`config.mk`:
```
export PLATFORM = asap7
export DESIGN_NAME = muldiv_unit
export DESIGN_NICKNAME = d
export VERILOG_FILES = /design/src/rtl/muldiv_pkg.sv /design/src/rtl/muldiv_sign_fix.sv /design/src/rtl/muldiv_unit.sv
export SDC_FILE = /design/constraint.sdc
export NUM_CORES = 1
export LEC_CHECK = 0
export BUFFER_PORTS_ARGS = -buffer_cell BUFx2_ASAP7_75t_R
export CORE_MARGIN = 1.5
export CORE_UTILIZATION = 59
export CORNER = TC
export DETAILED_ROUTE_END_ITERATION = 10
export PLACE_DENSITY = 0.77
export SETUP_SLACK_MARGIN = 20.0
export SYNTH_ARGS = -nofsm -noshare
export SYNTH_HDL_FRONTEND = slang
export SYNTH_SLANG_ARGS = --single-unit
```
`constraint.sdc`:
```
# times in ps, capacitances in fF
create_clock -name clk -period 1600 [get_ports clk]
set_input_delay 480 -clock clk [delete_from_list [all_inputs] [get_ports clk]]
set_output_delay 480 -clock clk [all_outputs]
set_load 2 [all_outputs]
```
`src/rtl/muldiv_pkg.sv`:
```
// Shared encodings for the iterative multiply/divide unit and the control FSM
// that issues operations to it.
package muldiv_pkg;
    localparam int MD_WIDTH = 32;

    localparam logic [1:0] OP_UMUL = 2'b00;
    localparam logic [1:0] OP_SMUL = 2'b01;
    localparam logic [1:0] OP_UDIV = 2'b10;
    localparam logic [1:0] OP_SDIV = 2'b11;

    typedef enum logic [1:0] {MD_IDLE, MD_RUN, MD_DONE} md_state_t;
endpackage

```
`src/rtl/muldiv_sign_fix.sv`:
```
// Conditional two's-complement negation: takes operand magnitudes on the way in
// and restores the sign of product/quotient/remainder on the way out.
module muldiv_sign_fix #(
    parameter int W = 32
) (
    input  logic [W-1:0] val,
    input  logic         neg,
    output logic [W-1:0] res
);
    assign res = neg ? (~val + W'(1)) : val;
endmodule

```
`src/rtl/muldiv_unit.sv`:
```
// Iterative shift-add multiplier / restoring divider, one bit per cycle,
// signed ops handled by magnitude arithmetic plus a final sign fixup.
module muldiv_unit
    import muldiv_pkg::*;
#(
    parameter int WIDTH = MD_WIDTH
) (
    input  logic             clk,
    input  logic             reset,
    input  logic             start,
    input  logic [1:0]       op,
    input  logic [WIDTH-1:0] a,
    input  logic [WIDTH-1:0] b,
    output logic             busy,
    output logic             done,
    output logic [WIDTH-1:0] result_lo,
    output logic [WIDTH-1:0] result_hi,
    output logic             div_by_zero
);
    localparam int CW = $clog2(WIDTH + 1);

    md_state_t          state, state_nxt;
    logic [1:0]         op_q;
    logic [WIDTH-1:0]   opnd;
    logic [2*WIDTH-1:0] acc, acc_nxt, fix_lo_in, fix_lo;
    logic [WIDTH-1:0]   rem, rem_nxt, fix_rem, mag_a, mag_b;
    logic [WIDTH:0]     part, msum;
    logic [CW-1:0]      cnt;
    logic               neg_q, neg_r, ge, accept, div_zero;

    assign accept   = start && (state != MD_RUN);
    assign div_zero = op[1] && (b == '0);
    assign busy     = (state == MD_RUN);
    assign done     = (state == MD_DONE);

    muldiv_sign_fix #(.W(WIDTH)) u_mag_a (.val(a), .neg(op[0] & a[WIDTH-1]), .res(mag_a));
    muldiv_sign_fix #(.W(WIDTH)) u_mag_b (.val(b), .neg(op[0] & b[WIDTH-1]), .res(mag_b));

    // Multiply: acc = {partial product, remaining multiplier bits}, shifted right.
    // Divide: acc low half shifts dividend bits out and quotient bits in; the
    // WIDTH+1-bit partial remainder always settles below the divisor, so WIDTH
    // bits of it are kept between iterations.
    always_comb begin
        part    = {rem, acc[WIDTH-1]};
        ge      = (part >= {1'b0, opnd});
        msum    = {1'b0, acc[2*WIDTH-1:WIDTH]} + (acc[0] ? {1'b0, opnd} : '0);
        acc_nxt = {msum, acc[WIDTH-1:1]};
        rem_nxt = rem;
        if (op_q[1]) begin
            rem_nxt = ge ? WIDTH'(part - {1'b0, opnd}) : part[WIDTH-1:0];
            acc_nxt = {acc[2*WIDTH-1:WIDTH], acc[WIDTH-2:0], ge};
        end
    end

    assign fix_lo_in = op_q[1] ? {{WIDTH{1'b0}}, acc_nxt[WIDTH-1:0]} : acc_nxt;

    muldiv_sign_fix #(.W(2*WIDTH)) u_fix_lo  (.val(fix_lo_in), .neg(neg_q), .res(fix_lo));
    muldiv_sign_fix #(.W(WIDTH))   u_fix_rem (.val(rem_nxt),   .neg(neg_r), .res(fix_rem));

    always_ff @(posedge clk) begin
        if (reset) state <= MD_IDLE;
        else       state <= state_nxt;
    end

    always_comb begin
        state_nxt = state;
        case (state)
            MD_RUN:  if (cnt == CW'(1)) state_nxt = MD_DONE;
            default: begin
                state_nxt = MD_IDLE;
                if (start) state_nxt = div_zero ? MD_DONE : MD_RUN;
            end
        endcase
    end

    always_ff @(posedge clk) begin
        if (reset) begin
            op_q        <= '0;
            opnd        <= '0;
            acc         <= '0;
            rem         <= '0;
            cnt         <= '0;
            neg_q       <= 1'b0;
            neg_r       <= 1'b0;
            result_lo   <= '0;
            result_hi   <= '0;
            div_by_zero <= 1'b0;
        end else if (accept) begin
            op_q  <= op;
            opnd  <= op[1] ? mag_b : mag_a;
            acc   <= {{WIDTH{1'b0}}, op[1] ? mag_a : mag_b};
            rem   <= '0;
            cnt   <= CW'(WIDTH);
            neg_q <= op[0] & (a[WIDTH-1] ^ b[WIDTH-1]);
            neg_r <= op[0] & op[1] & a[WIDTH-1];
            if (div_zero) begin
                result_lo   <= '1;
                result_hi   <= a;
                div_by_zero <= 1'b1;
            end
        end else if (state == MD_RUN) begin
            acc <= acc_nxt;
            rem <= rem_nxt;
            cnt <= cnt - CW'(1);
            if (cnt == CW'(1)) begin
                result_lo   <= fix_lo[WIDTH-1:0];
                result_hi   <= op_q[1] ? fix_rem : fix_lo[2*WIDTH-1:WIDTH];
                div_by_zero <= 1'b0;
            end
        end
    end
endmodule

```
==> impl_metrics.csv <==
group,metric,value,unit
pwr,p_sw,231,uW
yosys,synth.avg_cell_area,0.117,um2
clock_network,cts_made_buffers,15,
placement,placed_cells,2888,
timing,rsz0062_at_grt,"false",
worst_setup_path,reg2reg_from,"opnd[13]",
timing,hold_violations,0,
run_status,status,"finished, violations left",
pwr,ir_worst_vdd,837,uV
run_status,violations,"max-slew violations",
timing,relSlewSlack,-23.8,%
yosys,synth.cell_area,326,um2
worst_setup_path,crit_type,"input port to flip-flop",
global_routing,overflow,0,
worst_setup_path,crit_fanout,31,
timing,hold-worst-slack,53.6,ps
worst_setup_path,worst_setup_path_start_kind,"input port",
global_routing,grt_util_all_layers,14.4,%
floorplan,die_h,26.5,um
job,cap_violations,0,
final_layout,instances_no_fill,2913,
routing,wl_per_cell,3.03,um
final_layout,drive_gt1_share,40.1,%
pwr,sw_frac_of_total,37.6,%
floorplan,die_w,26.5,um
clock_network,cts_tree,"done",
yosys,synth_nets,2851,
routing,via_count,27100,
worst_setup_path,setup.worst_path.end_class,"flip-flop",
routing,wl,8820,um
placement,io_buffers,135,
worst_setup_path,r2r_cells,15,
pwr,power_density,1840,mW/mm2
yosys,synth_top_area_share,18.2,%
placement,routabilityCongestion,0.637,
placement,dpl_cell_area,327,um2
yosys,synth_ff_type,"DFFHQNx1",
clock_network,path_clk_slew,18,ps
min_path,hold_class,"flip-flop to flip-flop",
worst_setup_path,worstReg2RegEnd,"result_hi[31]",
yosys,yosysWarnings,1,
floorplan,io_pins,136,
clock_network,cts_hold_buf,0,
worst_setup_path,worstPathArrival,1274,ps
yosys,synth.area.top_cells,"DFFHQNx1 18%, XNOR2x2 11%, AO21x1 6.4%",
min_path,hold_start,"result_lo[8]",
yosys,yosys_register_bits,204,
final_layout,postLayoutCellArea,334,um2
timing,slew_viol_final,55,
routing,postRouteAntennaNets,0,
final_layout,syn_to_final_growth,2.29,%
final_layout,fill_cells,2904,
yosys,synthDistinctLibCells,39,
yosys,ys_seq_area_share,18.2,%
pwr,intPower,383,uW
min_path,worst_hold_path.endpoint,"result_lo[8]",
final_layout,fin_nets,2804,
clock_network,cts.repair.resized,0,
clock_network,cts_setup_buffers,0,
routing,dr.pass1.iters,4,
clock_network,cts-htree-levels,1,
routing,drc,0,
timing,worstMarginPinSlew,396,ps
pwr,p_leak,302,nW
worst_setup_path,regToRegSetupSlack,702,ps
clock_network,cts_root_buffer,"BUFx8",
clock_network,cts_buffer_depth,3,
worst_setup_path,required,1671,ps
timing,fin_crit_sh,75.2,%
timing,fmax,832,MHz
yosys,yosysTopAreaCell,"DFFHQNx1",
min_path,hold_depth,1,
global_routing,grt_pass1_vias,23300,
yosys,synth_common_cells,"238 x AO21x1, 226 x XNOR2x2, 216 x AND2x2",
floorplan,dieArea,703,um2
final_layout,diodes,0,
pwr,p_clk_share,23.1,%
yosys,synth_cells,2780,
floorplan,core,545,um2
timing,finalSetupTns,0,ps
routing,via_per_inst,9.30,
floorplan,num_rows,86,
routing,drt_iter0_drc,724,
global_routing,grt_pass1_wl,13100,um
placement,dp_slack,327,ps
timing,period_minus_slack,1203,ps
timing,fin_ws,397,ps
pwr,combPwrFrac,46.5,%
timing,finClkSkew,10.7,ps
placement,dp_hpwl,6720,um
yosys,async_flop_share,0,%
clock_network,cts.sinks,204,
clock_network,clock_latency,86,ps
global_routing,grt_max_degree,151,
yosys,yosysMostFrequentCell,"AO21x1",
pwr,sequentialPowerShare,30.4,%
floorplan,start_util,59.8,%
timing,setup_viol,0,
## through the flow
step	power, mW	util, %
after CTS	0.609	61.2
after detailed placement	0.472	60.0
after global routing	0.627	61.2
after floorplan	0.438	-
after global placement	0.469	60.0
final	0.615	61.2
## placed cells by master (no fill, tap or decap), types with 42 or more instances in the layout
| cell type | Yosys | routed |
|---|---|---|
| AND2x2 | 216 | 216 |
| AND3x1 | 111 | 111 |
| AND4x1 | 49 | 49 |
| AO21x1 | 238 | 238 |
| AO221x1 | 51 | 51 |
| AOI211x1 | 55 | 55 |
| AOI21x1 | 60 | 60 |
| BUFx2 | 215 | 136 |
| DFFHQNx1 | 204 | 201 |
| INVx1 | 214 | 212 |
| NAND2x1 | 185 | 185 |
| NOR2x1 | 97 | 97 |
| OA211x2 | 157 | 157 |
| OA21x2 | 127 | 127 |
| OAI21x1 | 56 | 56 |
| OR2x2 | 59 | 59 |
| OR3x1 | 131 | 131 |
| OR4x1 | 50 | 50 |
| XNOR2x2 | 226 | 226 |
| XOR2x2 | 42 | 42 |
## worst max path at each step
stage	endpoint	slack, ps	from
global placement	result_hi[13]	341	b[3]
floorplan	opnd[31]	530	a[0]
global route	result_hi[12]	389	b[3]
CTS	result_hi[13]	419	b[3]
detailed placement	result_hi[13]	327	b[3]
finish	result_hi[13]	397	b[3]
## cell type report
class | count | area, um2 | share of cell area, %
clock buffer | 21 | 5.72 | 1.71
inverter | 214 | 9.40 | 2.82
clock inverter | 4 | 0.933 | 0.280
multi-input combinational | 2147 | 242 | 72.4
timing repair buffer | 151 | 11.4 | 3.41
sequential | 204 | 59.6 | 17.8
tap | 172 | 5.02 | 1.50
## critical path, stage by stage
cell and delay, ps:
BUFx2 20, OR5x1 55, OR4x1 52, OR5x1 69, OR5x1 64, OR3x1 42
OR4x1 47, OR3x1 39, OR3x1 40, OR2x2 30, NOR3x1 17, NOR2x1 98
NOR2x1 125, OA21x2 43, OA21x2 22, AO21x1 16
## cell families (layout without fill, tap and decap cells)
| group | count (synthesis) | in the layout | synth area share, % |
|---|---|---|---|
| XOR/XNOR | 268 | 268 | 13.2 |
| AND/OR/NAND/NOR | 961 | 961 | 27.2 |
| AO/OA/AOI/OAI | 892 | 892 | 32.7 |
| flip-flops | 204 | 204 | 18.2 |
| adder cells (fa/ha/maj) | 26 | 26 | 1.09 |
| buffers and inverters | 429 | 390 | 7.67 |
## sequential cells by signal (all words and copies together) (netlist names), 2 cells and up
register   count
acc           64
cnt            6
opnd          32
rem           32
result_hi     32
result_lo     32
state          2
## power by group through the flow
| stage | logic [mW] | registers [mW] | clock network [mW] |
|---|---|---|---|
| final | 0.286 | 0.187 | 0.142 |
| after global routing | 0.293 | 0.188 | 0.146 |
| after CTS | 0.281 | 0.187 | 0.141 |
| after detailed placement | 0.280 | 0.192 | 0 |
| after global placement | 0.277 | 0.191 | 0 |
| after floorplan | 0.261 | 0.177 | 0 |
## metal layers
metal  up-vias  track usage, %  routed length [um]
M2       14700            33.7                3030
M7           -           0.119                   8
M6           2               0                  16
M1        9841               -                   -
M3        2291            29.3                4280
M4         241            3.67                1210
M5          10            2.83                 272
No activity file was read; power rests on OpenSTA's default activity.
